The PDK used here is IHP SG13G2 with a modified .lib file: the timing, capacitance and power values were changed, while the .lef, .gds and wire RC files are unchanged. All results below are for the modified .lib, and differ from what the original PDK gives.

## config.mk

```make
export PLATFORM = ihp-sg13g2
export DESIGN_NAME = rr_arb8
export DESIGN_NICKNAME = d
export VERILOG_FILES = /design/src/rtl/rr_arb8.sv
export SDC_FILE = /design/constraint.sdc
export NUM_CORES = 1
export LEC_CHECK = 0
export ABC_CLOCK_PERIOD_IN_PS = 1800
export CORE_MARGIN = 18
export CORE_UTILIZATION = 30
export CTS_CLUSTER_DIAMETER = 60
export DETAILED_ROUTE_END_ITERATION = 10
export DONT_BUFFER_PORTS = 1
export GPL_ROUTABILITY_DRIVEN = 0
export LIB_FILES = /design/modified/sg13g2_stdcell_typ_1p20V_25C.lib
export PLACE_DENSITY = 0.53
export SYNTH_ARGS = -nofsm -noshare
export SYNTH_HDL_FRONTEND = slang
export SYNTH_SLANG_ARGS = --single-unit
```

## constraint.sdc

```tcl
create_clock -name clk -period 1.8 [get_ports clk]
set_clock_uncertainty 0.1 [all_clocks]
set_input_delay 0.36 -clock clk [delete_from_list [all_inputs] [get_ports clk]]
set_output_delay 0.36 -clock clk [all_outputs]
set_load 0.005 [all_outputs]
```

## src/rtl/rr_arb8.sv

```systemverilog
// rr_arb8: 8-way round-robin arbiter driving the select, valid and ready of an 8:1 data mux.
// Latency: a request seen in IDLE is granted one edge later; back-to-back grants when another requester waits.
// Backpressure: the grant is held while out_ready=0; in_ready is gnt qualified by out_ready.
// Optional build macro RR_ARB8_LOCK_EN: when defined, the grant stays with one requester until its beat with last=1.
module rr_arb8 #(
  parameter logic [2:0] ptr_init = 3'd7
) (
  input  logic       clk,
  input  logic       rst_n,
  input  logic [7:0] req,
  input  logic       last,
  input  logic       out_ready,
  output logic [2:0] sel,
  output logic [7:0] gnt,
  output logic       out_valid,
  output logic [7:0] in_ready,
  output logic       xfer
);

  localparam logic [0:0] ST_IDLE  = 1'b0;
  localparam logic [0:0] ST_GRANT = 1'b1;

  logic [0:0] r_state;
  logic [2:0] r_sel;
  logic [2:0] r_ptr;
  logic [7:0] r_gnt;

  logic [0:0] w_state_nx;
  logic [2:0] w_sel_nx;
  logic [2:0] w_ptr_nx;
  logic [7:0] w_gnt_nx;
  logic [7:0] w_mask;
  logic [2:0] w_pick_idle;
  logic [2:0] w_pick_next;
  logic       w_last_beat;

  // First set bit of r at or after start, wrapping 7->0. Scanning the
  // offsets from far to near lets the nearest hit overwrite the others.
  function automatic logic [2:0] f_arb(input logic [7:0] r, input logic [2:0] start);
    logic [2:0] idx;
    f_arb = start;
    for (int k = 7; k >= 0; k--) begin
      idx = start + 3'(k);
      if (r[idx]) f_arb = idx;
    end
  endfunction

`ifdef RR_ARB8_LOCK_EN
  // Only the closing beat of a packet releases the grant.
  assign w_last_beat = last;
`else
  // Every beat releases the grant; last is accepted but has no effect.
  logic w_unused_last;
  assign w_unused_last = last;
  assign w_last_beat   = 1'b1;
`endif

  // The current winner is masked out because its req this cycle is stale
  // (it is being consumed by the transfer).
  assign w_mask      = req & ~r_gnt;
  assign w_pick_idle = f_arb(req, r_ptr + 3'd1);
  assign w_pick_next = f_arb(w_mask, r_sel + 3'd1);

  assign sel       = r_sel;
  assign gnt       = r_gnt;
  assign out_valid = (r_state == ST_GRANT) & req[r_sel];
  assign xfer      = out_valid & out_ready;
  assign in_ready  = r_gnt & {8{out_ready}};

  // Next-state selection: start a grant from IDLE, then hold, re-arbitrate or release in GRANT.
  always_comb begin
    w_state_nx = r_state;
    w_sel_nx   = r_sel;
    w_ptr_nx   = r_ptr;
    w_gnt_nx   = r_gnt;
    case (r_state)
      ST_IDLE: begin
        if (|req) begin
          w_state_nx = ST_GRANT;
          w_sel_nx   = w_pick_idle;
          w_gnt_nx   = 8'd1 << w_pick_idle;
        end
      end
      ST_GRANT: begin
        if (!req[r_sel]) begin
          // Requester withdrew: drop the grant but keep the pointer so it
          // is first in line again.
          w_state_nx = ST_IDLE;
          w_gnt_nx   = 8'd0;
        end else if (out_ready && w_last_beat) begin
          w_ptr_nx = r_sel;
          if (|w_mask) begin
            w_sel_nx = w_pick_next;
            w_gnt_nx = 8'd1 << w_pick_next;
          end else begin
            w_state_nx = ST_IDLE;
            w_gnt_nx   = 8'd0;
          end
        end
      end
      default: begin
        w_state_nx = ST_IDLE;
        w_gnt_nx   = 8'd0;
      end
    endcase
  end

  // State, grant and pointer registers; reset clears outputs immediately.
  always_ff @(posedge clk or negedge rst_n) begin
    if (!rst_n) begin
      r_state <= ST_IDLE;
      r_sel   <= 3'd0;
      r_gnt   <= 8'd0;
      r_ptr   <= ptr_init;
    end else begin
      r_state <= w_state_nx;
      r_sel   <= w_sel_nx;
      r_gnt   <= w_gnt_nx;
      r_ptr   <= w_ptr_nx;
    end
  end

endmodule

```

## ihp-sg13g2_excerpts/config.mk

```make
# Excerpt of ihp-sg13g2/config.mk
# A value set with ?= is a default, which the design's own settings replace.
export DONT_USE_CELLS += \
sg13g2_lgcp_1 \
sg13g2_sighold \
sg13g2_slgcp_1 \
sg13g2_dfrbp_2
export IO_PLACER_V ?= Metal2
export IO_PLACER_H ?= Metal3
export CORE_MARGIN ?= 17.5
export PLACE_DENSITY ?= 0.65
export MIN_ROUTING_LAYER    ?= Metal2
export MAX_ROUTING_LAYER    ?= Metal5
```

## ihp-sg13g2_excerpts/tech.lef

```lef
# Excerpt of ihp-sg13g2/lef/sg13g2_tech.lef
LAYER Metal1
  TYPE ROUTING ;
  DIRECTION HORIZONTAL ;
  PITCH 0.42 ;
  WIDTH 0.16 ;
END Metal1
LAYER Metal2
  TYPE ROUTING ;
  DIRECTION VERTICAL ;
  PITCH 0.48 ;
  WIDTH 0.20 ;
END Metal2
LAYER Metal3
  TYPE ROUTING ;
  DIRECTION HORIZONTAL ;
  PITCH 0.42 ;
  WIDTH 0.20 ;
END Metal3
LAYER Metal4
  TYPE ROUTING ;
  DIRECTION VERTICAL ;
  PITCH 0.48 ;
  WIDTH 0.20 ;
END Metal4
LAYER Metal5
  TYPE ROUTING ;
  DIRECTION HORIZONTAL ;
  PITCH 0.42 ;
  WIDTH 0.20 ;
END Metal5
# Excerpt of ihp-sg13g2/lef/sg13g2_stdcell.lef
SITE CoreSite
  CLASS CORE ;
  SIZE 0.48 BY 3.78 ;
END CoreSite
```

## ihp-sg13g2_excerpts/setRC.tcl

```tcl
# Excerpt of ihp-sg13g2/setRC.tcl
# kohm/um and pF/um, for estimates until the routed wires are extracted.
set_layer_rc -layer Metal2 -resistance 2.53519E-03 -capacitance 1.69121E-04
set_layer_rc -layer Metal3 -resistance 1.54329E-03 -capacitance 1.82832E-04
set_layer_rc -layer Metal4 -resistance 6.31424E-04 -capacitance 1.66454E-04
set_layer_rc -layer Metal5 -resistance 6.84051E-04 -capacitance 8.57431E-05
set_wire_rc -signal -resistance 2.07259E-03 -capacitance 1.73072E-04
set_wire_rc -clock -resistance 2.48603E-03 -capacitance 1.44812E-04
```

## ihp-sg13g2_excerpts/modified/cells.lib

```liberty
/* Modified .lib (not the original IHP SG13G2 values) */
/* Excerpt of the modified library that the flow read. It holds, for a selection of cell families,
   the type with the most total area after synthesis (run 1). It also covers part of the worst setup
   path after synthesis (run 1). Delay tables are given for some arcs of that path, cut to the rows
   and columns near its slews and loads. Of an arc's conditions, only those that set its delay on
   the path are kept. The other tables are samples, cut to their first index points. Other cells,
   attributes and tables are omitted. */
/* /design/modified/sg13g2_stdcell_typ_1p20V_25C.lib (modified) */
library (sg13g2_stdcell_typ_1p20V_25C) {
  delay_model : table_lookup;
  capacitive_load_unit (1,pf);
  leakage_power_unit : "1pW";
  time_unit : "1ns";
  voltage_unit : "1V";
  nom_voltage : 1.2;
  power_lut_template (POWER_7x7ds1) {
    variable_1 : input_transition_time;
    variable_2 : total_output_net_capacitance;
  }
  lu_table_template (TIMING_DELAY_7x7ds1) {
    variable_1 : input_net_transition;
    variable_2 : total_output_net_capacitance;
  }
  power_lut_template (passive_POWER_7x1ds1) {
    variable_1 : input_transition_time;
  }
  cell (sg13g2_a21o_1) {
    area : 12.7008;
    pin (X) {
      direction : "output";
      function : "((A1*A2)+B1)";
      timing () {
        related_pin : "B1";
        timing_sense : positive_unate;
        timing_type : combinational;
        when : "(A1 * !A2)";
        cell_fall (TIMING_DELAY_7x7ds1) {
          index_1 ("0.0186, 0.0966");
          index_2 ("0.001, 0.0234, 0.039");
          values ( \
            "0.073915, 0.126897, 0.156375", \
            "0.100491, 0.153779, 0.183517" \
          );
        }
      }
    }
    pin (A1) {
      direction : "input";
      capacitance : 0.00239147;
    }
    pin (A2) {
      direction : "input";
      capacitance : 0.00247046;
    }
    pin (B1) {
      direction : "input";
      capacitance : 0.00231583;
    }
  }
  cell (sg13g2_a221oi_1) {
    area : 14.5152;
    cell_leakage_power : 140.492;
    pin (Y) {
      direction : "output";
      function : "!((A1*A2)+(B1*B2)+C1)";
    }
    pin (A1) {
      direction : "input";
      capacitance : 0.00261056;
    }
    pin (A2) {
      direction : "input";
      capacitance : 0.00264217;
    }
    pin (B1) {
      direction : "input";
      capacitance : 0.00257359;
    }
    pin (B2) {
      direction : "input";
      capacitance : 0.00265812;
    }
    pin (C1) {
      direction : "input";
      capacitance : 0.00251319;
    }
  }
  cell (sg13g2_and2_1) {
    area : 9.072;
    cell_leakage_power : 195.406;
    pin (X) {
      direction : "output";
      function : "(A*B)";
      timing () {
        related_pin : "A";
        timing_sense : positive_unate;
        timing_type : combinational;
        cell_rise (TIMING_DELAY_7x7ds1) {
          index_1 ("0.0186, 0.0966, 0.174");
          index_2 ("0.001, 0.0234");
          values ( \
            "0.0875127, 0.178308", \
            "0.130003, 0.222083", \
            "0.157887, 0.251057" \
          );
        }
      }
    }
    pin (A) {
      direction : "input";
      capacitance : 0.00279682;
    }
    pin (B) {
      direction : "input";
      capacitance : 0.00278973;
    }
  }
  cell (sg13g2_buf_2) {
    area : 9.072;
    pin (X) {
      direction : "output";
      function : "A";
      timing () {
        related_pin : "A";
        timing_sense : positive_unate;
        timing_type : combinational;
        cell_fall (TIMING_DELAY_7x7ds1) {
          index_1 ("0.0186, 0.0966, 0.174");
          index_2 ("0.001, 0.0468");
          values ( \
            "0.0641001, 0.128696", \
            "0.102195, 0.168156", \
            "0.127241, 0.195202" \
          );
        }
      }
    }
    pin (A) {
      direction : "input";
      capacitance : 0.0021216;
    }
  }
  cell (sg13g2_buf_8) {
    area : 23.5872;
    cell_leakage_power : 976.693;
    pin (X) {
      direction : "output";
      function : "A";
    }
    pin (A) {
      direction : "input";
      capacitance : 0.00693828;
    }
  }
  cell (sg13g2_dfrbpq_1) {
    area : 48.9888;
    cell_leakage_power : 530.937;
    pin (Q) {
      direction : "output";
      function : "IQ";
      timing () {
        related_pin : "CLK";
        timing_sense : non_unate;
        timing_type : rising_edge;
        cell_rise (TIMING_DELAY_7x7ds1) {
          index_1 ("0.0186, 0.0966, 0.174");
          index_2 ("0.001, 0.0234");
          values ( \
            "0.179759, 0.254789", \
            "0.222965, 0.298657", \
            "0.252485, 0.328037" \
          );
        }
      }
    }
    pin (CLK) {
      direction : "input";
      capacitance : 0.00213265;
      internal_power () {
        rise_power (passive_POWER_7x1ds1) {
          index_1 ("0.0186, 0.0966, 0.174");
          values ( \
            "0.0142504, 0.013752, 0.0137861" \
          );
        }
      }
    }
    pin (D) {
      direction : "input";
      capacitance : 0.00109311;
    }
    pin (RESET_B) {
      direction : "input";
      capacitance : 0.00391673;
    }
    ff (IQ,IQN) {
      clear : "RESET_B'";
      clocked_on : "CLK";
      next_state : "D";
    }
  }
  cell (sg13g2_inv_1) {
    area : 5.4432;
    cell_leakage_power : 101.435;
    pin (Y) {
      direction : "output";
      function : "!(A)";
      timing () {
        related_pin : "A";
        timing_sense : negative_unate;
        timing_type : combinational;
        cell_rise (TIMING_DELAY_7x7ds1) {
          index_1 ("0.0186, 0.0966");
          index_2 ("0.001, 0.0234, 0.039");
          values ( \
            "0.0146009, 0.0602768, 0.0909773", \
            "0.0282817, 0.0904391, 0.122363" \
          );
        }
      }
    }
    pin (A) {
      direction : "input";
      capacitance : 0.00229396;
    }
  }
  cell (sg13g2_mux2_1) {
    area : 18.144;
    pin (X) {
      direction : "output";
      function : "(!S*A0)+(S*A1)";
      timing () {
        related_pin : "A1";
        timing_sense : positive_unate;
        timing_type : combinational;
        cell_rise (TIMING_DELAY_7x7ds1) {
          index_1 ("0.0186, 0.0966, 0.174");
          index_2 ("0.001, 0.0234, 0.039");
          values ( \
            "0.0946908, 0.188393, 0.244251", \
            "0.136806, 0.232603, 0.28866", \
            "0.165044, 0.264074, 0.320307" \
          );
        }
      }
    }
    pin (A0) {
      direction : "input";
      capacitance : 0.00230786;
    }
    pin (A1) {
      direction : "input";
      capacitance : 0.00239423;
    }
    pin (S) {
      direction : "input";
      capacitance : 0.00419176;
    }
  }
  cell (sg13g2_mux4_1) {
    area : 38.1024;
    cell_leakage_power : 716.062;
    pin (X) {
      direction : "output";
      function : "(A0*(!S0*!S1))+(A1*(S0*!S1))+(A2*(!S0*S1))+(A3*(S0*S1))";
      internal_power () {
        related_pin : "S1";
        rise_power (POWER_7x7ds1) {
          index_1 ("0.0186, 0.0966");
          index_2 ("0.001, 0.0234");
          values ( \
            "0.00877503, 0.00912809", \
            "0.00912125, 0.00954888" \
          );
        }
      }
    }
    pin (A0) {
      direction : "input";
      capacitance : 0.00230939;
    }
    pin (A1) {
      direction : "input";
      capacitance : 0.00229058;
    }
    pin (A2) {
      direction : "input";
      capacitance : 0.00230827;
    }
    pin (A3) {
      direction : "input";
      capacitance : 0.00235953;
    }
    pin (S0) {
      direction : "input";
      capacitance : 0.00684649;
    }
    pin (S1) {
      direction : "input";
      capacitance : 0.00416498;
    }
  }
  cell (sg13g2_nand2b_1) {
    area : 9.072;
    cell_leakage_power : 109.325;
    pin (Y) {
      direction : "output";
      function : "!(!A_N*B)";
    }
    pin (A_N) {
      direction : "input";
      capacitance : 0.00233187;
    }
    pin (B) {
      direction : "input";
      capacitance : 0.00314638;
    }
  }
  cell (sg13g2_nand2b_2) {
    area : 14.5152;
    pin (Y) {
      direction : "output";
      function : "!(!A_N*B)";
      timing () {
        related_pin : "A_N";
        timing_sense : positive_unate;
        timing_type : combinational;
        cell_rise (TIMING_DELAY_7x7ds1) {
          index_1 ("0.0186, 0.0966, 0.174");
          index_2 ("0.001, 0.0468, 0.078");
          values ( \
            "0.0712954, 0.143041, 0.188757", \
            "0.11268, 0.185086, 0.230825", \
            "0.140639, 0.214234, 0.259797" \
          );
        }
      }
    }
    pin (A_N) {
      direction : "input";
      capacitance : 0.00228767;
    }
    pin (B) {
      direction : "input";
      capacitance : 0.00584029;
    }
  }
  cell (sg13g2_nor2_1) {
    area : 7.2576;
    cell_leakage_power : 96.1913;
    pin (Y) {
      direction : "output";
      function : "!(A+B)";
    }
    pin (A) {
      direction : "input";
      capacitance : 0.00252376;
    }
    pin (B) {
      direction : "input";
      capacitance : 0.00242282;
    }
  }
  cell (sg13g2_nor4_1) {
    area : 10.8864;
    pin (Y) {
      direction : "output";
      function : "!(A+B+C+D)";
      timing () {
        related_pin : "B";
        timing_sense : negative_unate;
        timing_type : combinational;
        cell_rise (TIMING_DELAY_7x7ds1) {
          index_1 ("0.0186, 0.0966");
          index_2 ("0.001, 0.0234");
          values ( \
            "0.094327, 0.321144", \
            "0.11563, 0.343491" \
          );
        }
      }
    }
    pin (A) {
      direction : "input";
      capacitance : 0.002479;
    }
    pin (B) {
      direction : "input";
      capacitance : 0.00249249;
    }
    pin (C) {
      direction : "input";
      capacitance : 0.00246703;
    }
    pin (D) {
      direction : "input";
      capacitance : 0.00235105;
    }
  }
  cell (sg13g2_o21ai_1) {
    area : 9.072;
    cell_leakage_power : 169.698;
    pin (Y) {
      direction : "output";
      function : "!((A1+A2)*B1)";
      timing () {
        related_pin : "A1";
        timing_sense : negative_unate;
        timing_type : combinational;
        cell_rise (TIMING_DELAY_7x7ds1) {
          index_1 ("0.0186, 0.0966, 0.174");
          index_2 ("0.001, 0.0234, 0.039");
          values ( \
            "0.0561469, 0.187847, 0.278027", \
            "0.0800926, 0.215067, 0.305484", \
            "0.0956626, 0.238363, 0.329111" \
          );
        }
      }
      internal_power () {
        related_pin : "B1";
        rise_power (POWER_7x7ds1) {
          index_1 ("0.0186, 0.0966");
          index_2 ("0.001, 0.0234");
          values ( \
            "0.00181245, 0.00236207", \
            "0.00164831, 0.00210947" \
          );
        }
      }
    }
    pin (A1) {
      direction : "input";
      capacitance : 0.00343898;
    }
    pin (A2) {
      direction : "input";
      capacitance : 0.00340741;
    }
    pin (B1) {
      direction : "input";
      capacitance : 0.00327382;
    }
  }
  cell (sg13g2_or3_1) {
    area : 12.7008;
    cell_leakage_power : 185.323;
    pin (X) {
      direction : "output";
      function : "(A+B+C)";
    }
    pin (A) {
      direction : "input";
      capacitance : 0.00267206;
    }
    pin (B) {
      direction : "input";
      capacitance : 0.00260346;
    }
    pin (C) {
      direction : "input";
      capacitance : 0.00247517;
    }
  }
  cell (sg13g2_or4_1) {
    area : 14.5152;
    pin (X) {
      direction : "output";
      function : "(A+B+C+D)";
      timing () {
        related_pin : "B";
        timing_sense : positive_unate;
        timing_type : combinational;
        cell_fall (TIMING_DELAY_7x7ds1) {
          index_1 ("0.0186, 0.0966");
          index_2 ("0.001, 0.0234");
          values ( \
            "0.170445, 0.252163", \
            "0.19538, 0.277245" \
          );
        }
      }
    }
    pin (A) {
      direction : "input";
      capacitance : 0.00266549;
    }
    pin (B) {
      direction : "input";
      capacitance : 0.00257206;
    }
    pin (C) {
      direction : "input";
      capacitance : 0.00253832;
    }
    pin (D) {
      direction : "input";
      capacitance : 0.00245376;
    }
  }
  cell (sg13g2_xnor2_1) {
    area : 14.5152;
    cell_leakage_power : 327.209;
    pin (Y) {
      direction : "output";
      function : "!(A^B)";
      timing () {
        related_pin : "A";
        timing_sense : non_unate;
        timing_type : combinational;
        cell_rise (TIMING_DELAY_7x7ds1) {
          index_1 ("0.0186, 0.0966, 0.174");
          index_2 ("0.001, 0.0234, 0.039");
          values ( \
            "0.0478686, 0.164045, 0.243185", \
            "0.0721053, 0.192353, 0.271814", \
            "0.0871615, 0.216803, 0.29695" \
          );
        }
      }
    }
    pin (A) {
      direction : "input";
      capacitance : 0.00556557;
    }
    pin (B) {
      direction : "input";
      capacitance : 0.00503743;
    }
  }
}
```

(results with the modified .lib)
# ---- Use of the excerpt's cells after synthesis (run 1)
# cell_type count area_um2
set synth_cells_by_type {}
lappend synth_cells_by_type {dfrbpq_1 15 734.8}
lappend synth_cells_by_type {mux4_1 15 571.5}
lappend synth_cells_by_type {mux2_1 24 435.5}
lappend synth_cells_by_type {o21ai_1 35 317.5}
lappend synth_cells_by_type {buf_8 13 306.6}
lappend synth_cells_by_type {nor2_1 37 268.5}
lappend synth_cells_by_type {nand2b_1 23 208.7}
lappend synth_cells_by_type {a221oi_1 14 203.2}
lappend synth_cells_by_type {and2_1 16 145.2}
lappend synth_cells_by_type {a21o_1 8 101.6}
lappend synth_cells_by_type {buf_2 11 99.8}
lappend synth_cells_by_type {inv_1 11 59.9}
lappend synth_cells_by_type {xnor2_1 4 58.1}
lappend synth_cells_by_type {or3_1 4 50.8}
lappend synth_cells_by_type {nor4_1 4 43.5}
lappend synth_cells_by_type {or4_1 3 43.5}
lappend synth_cells_by_type {nand2b_2 1 14.5}
lappend synth_cells_by_type {{other types (20)} 147 1531.0}
lappend synth_cells_by_type {{all cells} 385 5194.2}

# ---- Worst setup path after synthesis (run 1), arc by arc
# Ideal clock, no wire load.
dict set report synth_launch {
  path_type {in2reg}
  input_arrival_ns 0.3600
}
# cell_type pins edge_in_out input_transition_ns output_load_pF cell_delay_ns
set synth_arcs {}
lappend synth_arcs {buf_8 {A -> X} {rise -> rise} 0.0000 0.0121 0.0537}
lappend synth_arcs {nor2b_1 {B_N -> Y} {rise -> rise} 0.0197 0.0070 0.0917}
lappend synth_arcs {buf_8 {A -> X} {rise -> rise} 0.0712 0.0184 0.0926}
lappend synth_arcs {mux2_1 {A1 -> X} {rise -> rise} 0.0264 0.0070 0.1243}
lappend synth_arcs {buf_8 {A -> X} {rise -> rise} 0.0602 0.0179 0.0868}
lappend synth_arcs {mux4_1 {A1 -> X} {rise -> rise} 0.0257 0.0106 0.2178}
lappend synth_arcs {nand2b_2 {A_N -> Y} {rise -> rise} 0.0820 0.0082 0.1163}
lappend synth_arcs {nor4_1 {C -> Y} {rise -> fall} 0.0394 0.0025 0.0349}
lappend synth_arcs {or4_1 {B -> X} {fall -> fall} 0.0336 0.0047 0.1888}
lappend synth_arcs {a21o_1 {B1 -> X} {fall -> fall} 0.0448 0.0021 0.0854}
lappend synth_arcs {buf_2 {A -> X} {fall -> fall} 0.0208 0.0145 0.0842}
lappend synth_arcs {nor4_1 {B -> Y} {fall -> rise} 0.0371 0.0026 0.1160}
lappend synth_arcs {or3_1 {B -> X} {rise -> rise} 0.0933 0.0011 0.0935}
dict set report synth_path_end {
  arrival_ns 1.7462
  t_required_ns 1.5678
  slack_ns -0.1784
}

(results with the modified .lib)
==> results of run 1 <==
## metrics by stage
step | cells | TNS [ns] | power (mW) | setup WS [ns] | hold slack, ns
4_1_cts | 508 | -1.357 | 5.561 | -0.1625 | 0.1868
3_5_place_dp | 498 | -2.228 | 5.147 | -0.2347 | 0.3252
6_report | 509 | -1.500 | 5.757 | -0.1754 | 0.1828
2_1_floorplan | 385 | -0.9335 | 4.097 | -0.1448 | 0.2591
3_3_place_gp | 498 | -1.833 | 5.109 | -0.2027 | 0.3262
5_1_grt | 509 | -3.109 | 6.157 | -0.3307 | 0.1732
## flip-flops by register name, summed over array words and instances, names as in the netlist
signal	cells
r_state	1
gnt	8
r_ptr	3
sel	3
## path summary, 6_finish.rpt
check	end	cells past startpoint
setup / recovery	gnt[0]$_DFFE_PN0P_	12
hold / removal	r_state$_DFF_PN0_	0
setup reg to reg	gnt[0]$_DFFE_PN0P_	12
hold reg to reg	sel[0]$_DFFE_PN0P_	3
max in group asynchronous	gnt[5]$_DFFE_PN0P_	0
min in group clk	r_state$_DFF_PN0_	3
## critical path, cell delays in order (launching register included)
cell and delay [ns]:
dfrbpq_2 0.25, buf_1 0.09, mux2_1 0.21, mux2_1 0.19, mux2_1 0.18, buf_1 0.08, o21ai_1 0.07, a221oi_1 0.09
o21ai_1 0.09, buf_2 0.12, buf_2 0.09, and4_1 0.20, or3_1 0.08
## where the power goes
part / total, mW / switching, mW / internal, mW
Clock: 0.260 / 0.0710 / 0.188
Combinational: 4.60 / 1.89 / 2.71
Sequential: 0.894 / 0.0835 / 0.811
## Yosys cell counts (7+ instances only)
cell type	count	area [um^2]
buf_1	8	58.06
a21oi_1	21	190.5
a221oi_1	14	203.2
buf_2	11	99.79
a22oi_1	10	108.5
dfrbpq_1	15	734.8
o21ai_1	35	317.5
buf_8	13	306.6
nand4_1	7	76.20
nand3_1	23	208.7
mux2_1	24	435.5
mux4_1	15	571.5
a21o_1	8	101.6
inv_1	11	59.88
nand2_1	25	181.4
nor2_1	37	268.5
nand2b_1	23	208.7
nor2b_1	9	81.65
and2_1	16	145.2
nor3_1	10	90.72
## layer usage
metal | up-vias | wire (um) | global-route usage, %
Metal5 | - | 0 | 0
Metal4 | 0 | 554 | 0.08151
Metal3 | 92 | 5945 | 10.19
Metal2 | 1527 | 7378 | 17.92
Metal1 | 1666 | - | -
## layout make-up
class / instances / area share (%)
multi-input combinational: 318 / 63.78
timing repair buffer: 158 / 21.25
inverter: 12 / 1.135
clock buffer: 5 / 1.227
clock inverter: 1 / 0.09200
sequential: 15 / 12.51
## logic make-up (layout without fill, tap and decap cells)
| family | Yosys count | count (layout) | synth area share [%] |
|---|---|---|---|
| compound gates | 88 | 88 | 17.74 |
| flops | 15 | 15 | 14.15 |
| simple gates | 180 | 180 | 31.47 |
| mux | 44 | 44 | 21.31 |
| xor+xnor | 6 | 6 | 1.677 |
| buf+inv | 52 | 176 | 13.66 |
## timing repair
item | CTS | global route
pin swaps | 19 | 8
resized for setup | 14 | 11
setup buffers | 4 | 2
hold buffers | 0 | 0
setup endpoints to repair | 12 | 13
==> flow_summary_export.csv, run 1 <==
group,metric,value,unit
sta,setup_viol,10,
cells_and_area,final_area,5917,um^2
sta,worstMarginPinSlew,0.1953,ns
global_route,grt_antenna_before_repair,0,
placed_design,dp_hpwl,11410,um
sta,rsz0062_at_grt,"yes",
global_route,groute.usage.overall,6.808,%
yosys,avgSynthCellArea,13.49,um^2
status,outcome,"finished with violations",
yosys,postSynthCellCount,385,
sta,drv_fanout,0,
status,violations,"negative setup slack",
sta,period_needed,1.975,ns
cells_and_area,final_cell_mix,"buf_1 (130), nor2_1 (37), o21ai_1 (35)",
detailed_routing,drt-total-wl,13880,um
detailed_routing,drc,0,
yosys,synthFlopType,"dfrbpq_1",
cells_and_area,nNetsFinal,522,
detailed_routing,vias,3285,
global_route,grt_max_degree,16,
setup_path,r2r_start,"r_ptr[1]$_DFFE_PN1P_",
clock_network,cts-buffers-inserted,5,
yosys,ys_seq_elements,15,
sta,period_share,109.7,%
setup_path,critPathMaxFanout,6,
placed_design,placed_cell_area,5699,um^2
setup_path,cp-startpoint,"r_ptr[1]$_DFFE_PN1P_",
setup_path,arrival,1.94,ns
setup_path,critPathKind,"reg -> reg",
min_path,hp-class,"in -> async",
clock_network,tritoncts,"done",
cells_and_area,drive_gt1_share,11.00,%
detailed_routing,viasPerCell,6.454,
placed_design,portBuffers,0,
setup_path,critPathRequiredTime,1.76,ns
yosys,ys.warnings.count,1,
global_route,grt_first_pass_wirelength,22280,um
setup_path,endpoint_kind,"register",
clock_network,cts.path.max_buffers,2,
sta,fin_ws,-0.1754,ns
setup_path,start_kind,"register",
sta,clock.fmax,506.2,MHz
clock_network,clk_latency,0.19,ns
sta,relSlewSlack,92.21,%
floorplan,tap_cells,0,
cells_and_area,final_common_cell,"buf_1",
power_and_ir_drop,ir_drop,10770,uV
clock_network,clk_pin_slew_worst_paths,0.04,ns
floorplan,rows,34,
floorplan,ios,33,
clock_network,cts_htree_levels,2,
floorplan,core-area,16840,um^2
sta,maxSlewViolCount,0,
detailed_routing,routedWlPerCell,27.27,um
yosys,yosysSeqAreaShare,14.15,%
yosys,syn-num-nets,397,
floorplan,initial_utilization,30.84,%
detailed_routing,ant_nets,0,
power_and_ir_drop,power.leakage,870.8,nW
floorplan,die_w,167.6,um
clock_network,root_buffer,"buf_4",
cells_and_area,nFillCells,1165,
yosys,syn_area,5195,um^2
run,cap_violations,0,
setup_path,worst-r2r-setup-slack,-0.18,ns
global_route,grt-ovfl-total,0,
cells_and_area,final_core_util,35.13,%
cells_and_area,synthToLayoutAreaGrowth,13.90,%
yosys,ys_types,37,
floorplan,die_area,28090,um^2
floorplan,die_y,167.6,um
detailed_routing,first_pass_iters,4,
cells_and_area,antenna_cells,0,
cells_and_area,area.sequential,740.3,um^2
clock_network,clock-sinks,15,
cells_and_area,multi_input_area,3774,um^2
power_and_ir_drop,power_density,973.0,nW/um^2
detailed_routing,drt_iter0_markers,213,
global_route,grt_pass1_vias,3286,
sta,hold_viol_final,0,
(Power assumes the default switching activity.)
==> run 2, diff against run 1 <==
--- a/config.mk
+++ b/config.mk
@@ -7,13 +7,13 @@
 export LEC_CHECK = 0
 export ABC_CLOCK_PERIOD_IN_PS = 1800
 export CORE_MARGIN = 18
-export CORE_UTILIZATION = 30
+export CORE_UTILIZATION = 54
 export CTS_CLUSTER_DIAMETER = 60
 export DETAILED_ROUTE_END_ITERATION = 10
 export DONT_BUFFER_PORTS = 1
 export GPL_ROUTABILITY_DRIVEN = 0
 export LIB_FILES = /design/modified/sg13g2_stdcell_typ_1p20V_25C.lib
-export PLACE_DENSITY = 0.53
+export PLACE_DENSITY = 0.81
 export SYNTH_ARGS = -nofsm -noshare
 export SYNTH_HDL_FRONTEND = slang
 export SYNTH_SLANG_ARGS = --single-unit
(results with the modified .lib)
==> run 2 against run 1 <==
  * The run still ends with negative setup slack unresolved
  * First-iteration DRC count is 84% higher
  * Routed wire length is 1.4% lower
  * Global-route usage is 3.0 points higher
  * Via count is 8.6% higher
==> flow_summary_export.csv, run 2 (synthesis gave the netlist of run 1 again) <==
group,metric,value,unit
status,outcome,"finished with violations",
status,violations,"negative setup slack",
sta,period_needed,2.100,ns
setup_path,critPathKind,"reg -> reg",
setup_path,endpoint_kind,"register",
sta,setup_viol,10,
sta,hold_ws,0.1786,ns
cells_and_area,nNetsFinal,517,
placed_design,dp_hpwl,10270,um
sta,period_share,116.7,%
setup_path,worst-r2r-setup-slack,-0.30,ns
detailed_routing,ant_nets,0,
floorplan,core-area,9208,um^2
placed_design,portBuffers,0,
floorplan,die_y,134.1,um
clock_network,root_buffer,"buf_4",
cells_and_area,finalNonFillerCells,504,
clock_network,cts-buffers-inserted,5,
min_path,hp-class,"in -> async",
setup_path,critPathRequiredTime,1.76,ns
cells_and_area,drive_gt1_share,14.68,%
setup_path,slowest_stage,"dfrbpq_2",
placed_design,placed_cell_area,5563,um^2
global_route,grt_first_pass_wirelength,20290,um
cells_and_area,synthToLayoutAreaGrowth,15.37,%
global_route,grt-ovfl-total,0,
floorplan,ios,33,
setup_path,critPathMaxFanout,4,
global_route,grt_antenna_before_repair,0,
floorplan,tap_cells,0,
clock_network,clk_latency,0.19,ns
clock_network,clk_pin_slew_worst_paths,0.04,ns
setup_path,max_stage_delay,0.24,ns
sta,relSlewSlack,89.09,%
cells_and_area,final_area,5993,um^2
clock_network,tritoncts,"done",
cells_and_area,final_common_cell,"buf_1",
cells_and_area,largest_register_ffs,8,
detailed_routing,drc,0,
sta,clock.fmax,476.2,MHz
setup_path,start_kind,"register",
setup_path,r2r_start,"r_ptr[1]$_DFFE_PN1P_",
sta,worstMarginPinSlew,0.2734,ns
setup_path,arrival,2.06,ns
detailed_routing,drt_iter0_markers,391,
detailed_routing,first_pass_iters,5,
sta,rsz0062_at_grt,"yes",
clock_network,clock-sinks,15,
detailed_routing,viasPerCell,7.077,
global_route,grt_max_degree,16,
clock_network,cts_htree_levels,2,
clock_network,cts.path.max_buffers,2,
floorplan,initial_utilization,56.41,%
cells_and_area,final_cell_mix,"buf_1 (119), o21ai_1 (35), nor2_1 (35)",
floorplan,die_area,17980,um^2
cells_and_area,final_core_util,65.08,%
detailed_routing,vias,3567,
floorplan,die_w,134.1,um
setup_path,cp-startpoint,"r_ptr[1]$_DFFE_PN1P_",
sta,maxSlewViolCount,0,
setup_path,worst_path_most_repeated_cell,"mux2_1",
floorplan,rows,25,
sta,fin_ws,-0.2999,ns
sta,drv_fanout,0,
run,cap_violations,0,
global_route,grt_pass1_vias,3227,
cells_and_area,antenna_cells,0,
detailed_routing,drt-total-wl,13680,um
global_route,groute.usage.overall,9.763,%
cells_and_area,nFillCells,442,
sta,hold_viol_final,0,
detailed_routing,routedWlPerCell,27.15,um
setup_path,crit_chain,"buf_8 -> mux2_1 -> mux2_1 -> mux2_1 -> o21ai_1 -> a221oi_1 -> buf_1 -> o21ai_1 -> buf_2 -> buf_2 -> buf_8 -> and4_1 -> or3_1",
placed_design,dpl.cell_count,479,
[run 2: cell count changes in the layout (fill, tap and decap cells not counted), sizes merged]
cell,change
buf,-5
[run 2: final timing paths]
kind,endpoint,cells after the start
min in group clk,r_state$_DFF_PN0_,3
worst max-delay path,gnt[0]$_DFFE_PN0P_,13
max in group asynchronous,gnt[7]$_DFFE_PN0P_,0
worst min-delay path,r_ptr[2]$_DFFE_PN1P_,0
worst min register to register,sel[1]$_DFFE_PN0P_,2
worst max register to register,gnt[0]$_DFFE_PN0P_,13
[run 2: per-layer routing]
layer / track usage [%] / part of all wire, % / vias up / wire length [um]
Metal1: - / - / 1658 / -
Metal2: 25.18 / 48 / 1657 / 6543
Metal3: 14.52 / 42 / 250 / 5725
Metal4: 0.7638 / 10 / 2 / 1388
Metal5: 0 / 0.18 / - / 25
[run 2: critical path: cells and delay by family, from the launching register on]
kind                   cells  cell delay (ns)
AND/OR/NAND/NOR            2             0.25
flip-flops                 1             0.24
AO/OA/AOI/OAI              3             0.26
buffers and inverters      5             0.49
multiplexers               3             0.62
[run 2: timing repair]
| action | CTS | global route |
|---|---|---|
| setup endpoints to repair | 12 | 12 |
| setup buffers | 9 | 12 |
| pin swaps | 17 | 15 |
| cloned | 0 | 0 |
| gates resized for setup | 23 | 19 |
| hold buffers | 0 | 0 |
[run 2: layout make-up]
class / count / area, um^2 / area share (%)
Timing Repair Buffer: 153 / 1294 / 21.59
Inverter: 12 / 68.95 / 1.150
Sequential cell: 15 / 742.1 / 12.38
Multi-Input combinational cell: 318 / 3810 / 63.58
Clock inverter: 1 / 5.443 / 0.09083
Clock buffer: 5 / 72.58 / 1.211
[run 2: stage by stage]
| step | setup WS [ns] | setup TNS [ns] |
|---|---|---|
| 2_1_floorplan | -0.1448 | -0.9335 |
| 3_3_place_gp | -0.1798 | -1.378 |
| 3_5_place_dp | -0.2685 | -2.335 |
| 4_1_cts | -0.1618 | -1.216 |
| 5_1_grt | -0.3874 | -3.425 |
| 6_report | -0.2999 | -2.299 |
Power of run 2 is not shown: default switching activity piles up to over one toggle a cycle in this logic, so the estimate is an artifact.
==> run 3, diff against run 2 <==
--- a/config.mk
+++ b/config.mk
@@ -5,6 +5,7 @@
 export SDC_FILE = /design/constraint.sdc
 export NUM_CORES = 1
 export LEC_CHECK = 0
+export ABC_AREA = 1
 export ABC_CLOCK_PERIOD_IN_PS = 1800
 export CORE_MARGIN = 18
 export CORE_UTILIZATION = 54
(results with the modified .lib)
==> run 3 against run 2 <==
  * The flow now finishes without violations
  * Synthesized cell count rose by 16%
  * Synthesized area shrank 11%
  * Register-to-register slack improved by 0.42 ns
  * First-iteration DRC count down 56%
  * Worst hold slack got worse by 0.0064 ns
  * Non-clock buffer count fell by 130
  * Critical path depth shrank 4
  * Critical endpoint is now xfer
  * Flip-flop and latch count is the same
  * Cell area fell by 23%
  * Global-route usage fell by 1.7 points
  * Die area shrank 8.1%
  * Sequential share of layout area rose by 3.8 points
==> flow_summary_export.csv, run 3 <==
group,metric,value,unit
global_route,grt-ovfl-total,0,
clock_network,clock-sinks,15,
cells_and_area,final_core_util,54.99,%
setup_path,r2r-end,"gnt[5]$_DFFE_PN0P_",
placed_design,dp_hpwl,7704,um
detailed_routing,ant_nets,0,
cells_and_area,final_cell_mix,"nor2_1 (137), inv_1 (70), a21oi_1 (45)",
floorplan,tap_cells,0,
sta,period_share,95.28,%
floorplan,core-area,8361,um^2
detailed_routing,routedWlPerCell,20.27,um
sta,setup_viol,0,
detailed_routing,drt_iter0_markers,173,
clock_network,root_buffer,"buf_4",
clock_network,cts_hold_buf,0,
global_route,groute.usage.overall,8.054,%
min_path,hp-class,"in -> async",
yosys,synthTopCellsByArea,"nor2_1 (22%), dfrbpq_1 (16%), nor2_2 (9.9%)",
floorplan,initial_utilization,55.27,%
detailed_routing,vias,2640,
status,outcome,"finished clean",
detailed_routing,first_pass_iters,4,
setup_path,cp-startpoint,"sel[0]$_DFFE_PN0P_",
setup_path,r2r_start,"sel[0]$_DFFE_PN0P_",
global_route,grt_max_degree,16,
setup_path,arrival,1.25,ns
floorplan,die_area,16510,um^2
setup_path,critPathKind,"reg -> out",
detailed_routing,viasPerCell,5.727,
clock_network,cts-buffers-inserted,5,
cells_and_area,finalNonFillerCells,461,
floorplan,rows,24,
cells_and_area,drive_gt1_share,22.13,%
clock_network,tritoncts,"done",
setup_path,worst-r2r-setup-slack,0.12,ns
detailed_routing,drc,0,
setup_path,critPathRequiredTime,1.34,ns
run,cap_violations,0,
clock_network,cts.path.max_buffers,2,
setup_path,endpoint_kind,"primary output",
sta,period_needed,1.715,ns
yosys,synth_top_area_share,21.67,%
sta,relSlewSlack,91.35,%
cells_and_area,nNetsFinal,474,
floorplan,die_y,128.5,um
yosys,syn_area,4621,um^2
global_route,grt_antenna_before_repair,0,
placed_design,portBuffers,0,
placed_design,placed_cell_area,4473,um^2
setup_path,max_stage_delay,0.27,ns
clock_network,clk_latency,0.20,ns
cells_and_area,final_area,4598,um^2
setup_path,start_kind,"register",
yosys,ys.warnings.count,1,
global_route,grt_pass1_vias,2615,
cells_and_area,synthToLayoutAreaGrowth,-0.5104,%
sta,clock.fmax,583.1,MHz
yosys,ys_types,27,
sta,hold_viol_final,0,
cells_and_area,nFillCells,539,
yosys,synthFlopType,"dfrbpq_1",
yosys,avgSynthCellArea,10.34,um^2
placed_design,dpl.cell_count,454,
setup_path,critPathMaxFanout,8,
yosys,synth_common_cells,"nor2_1 (138), inv_1 (69), a21oi_1 (45), nor2_2 (42), nor3_1 (34)",
cells_and_area,final_common_cell,"nor2_1",
sta,worstMarginPinSlew,0.2168,ns
yosys,yosysMostFrequentCell,"nor2_1",
clock_network,cts_htree_levels,2,
yosys,yosysSeqAreaShare,15.90,%
cells_and_area,antenna_cells,0,
setup_path,crit_chain,"inv_4 -> buf_1 -> a21oi_1 -> a21oi_1 -> o21ai_1 -> a221oi_1 -> buf_1 -> nand2_1 -> inv_1",
setup_path,worstRegToRegCells,13,
floorplan,die_w,128.5,um
global_route,grt_first_pass_wirelength,14900,um
yosys,syn-num-nets,459,
sta,hold_ws,0.1722,ns
sta,maxSlewViolCount,0,
cells_and_area,largest_register_ffs,8,
yosys,postSynthCellCount,447,
clock_network,clk_pin_slew_worst_paths,0.04,ns
setup_path,slowest_stage,"dfrbpq_2",
detailed_routing,drt-total-wl,9345,um
floorplan,ios,33,
sta,drv_fanout,0,
yosys,ys_seq_elements,15,
yosys,yosys.area.top_type,"nor2_1",
run 3: changes by cell type in the layout (fill, tap and decap cells not counted), moves of 23 or more:
cell	before	now
buf_1	119	16
nor2_1	35	137
inv_1	11	70
nor2_2	2	43
o21ai_1	35	4
a21oi_1	17	45
nor3_1	9	33
mux2_1	23	0
run 3: final cells by class:
class	count	area [um^2]	share of cell area, %
multi-input cells	342	3135	68.19
flip-flops and latches	15	742.1	16.14
inverters	75	448.2	9.747
repair buffers	23	194.1	4.223
clock buffers	5	72.58	1.579
clock inverters	1	5.443	0.1184
run 3: per-layer routing:
layer   wire length, um  global-route usage, %  up-vias  share of wire, %
Metal5                0                      0        -                 0
Metal4              362                      0        0               3.9
Metal3             4492                  14.24       60                48
Metal2             4491                  18.38     1163                48
Metal1                -                      -     1417                 -
run 3: logic make-up (layout without fill, tap and decap cells):
| family | after synthesis | count (layout) | synth area share [%] |
|---|---|---|---|
| compound gates | 59 | 59 | 12.60 |
| xor+xnor | 5 | 5 | 1.571 |
| buf+inv | 90 | 104 | 16.49 |
| flops | 15 | 15 | 15.90 |
| simple gates | 278 | 278 | 53.44 |
run 3: how the worst max path moves through the flow:
stage	to	slack [ns]	cells after the start
finish	xfer	0.09	9
CTS	xfer	0.02	9
global placement	sel[1]$_DFFE_PN0P_	0.11	20
detailed placement	sel[1]$_DFFE_PN0P_	0.08	20
global route	xfer	-0.01	9
floorplan	sel[1]$_DFFE_PN0P_	0.31	23
run 3: metrics by stage:
| step | setup TNS [ns] | setup slack, ns |
|---|---|---|
| CTS | 0 | 0.02370 |
| global placement | 0 | 0.1068 |
| floorplan | 0 | 0.3072 |
| detailed placement | 0 | 0.07771 |
| global route | -0.01116 | -0.01116 |
| finish | 0 | 0.08501 |
run 3: timing repair:
item | in CTS | in global routing
setup buffers | 0 | 1
setup endpoints to repair | 0 | 12
gates resized for setup | 0 | 12
run 3: worst max-delay path, delay by kind of cell (launching register included):
family	cells	cell delay, ns
compound gates	4	0.37
buf+inv	4	0.36
flops	1	0.27
simple gates	1	0.07
Power of run 3 is left out for the same reason.
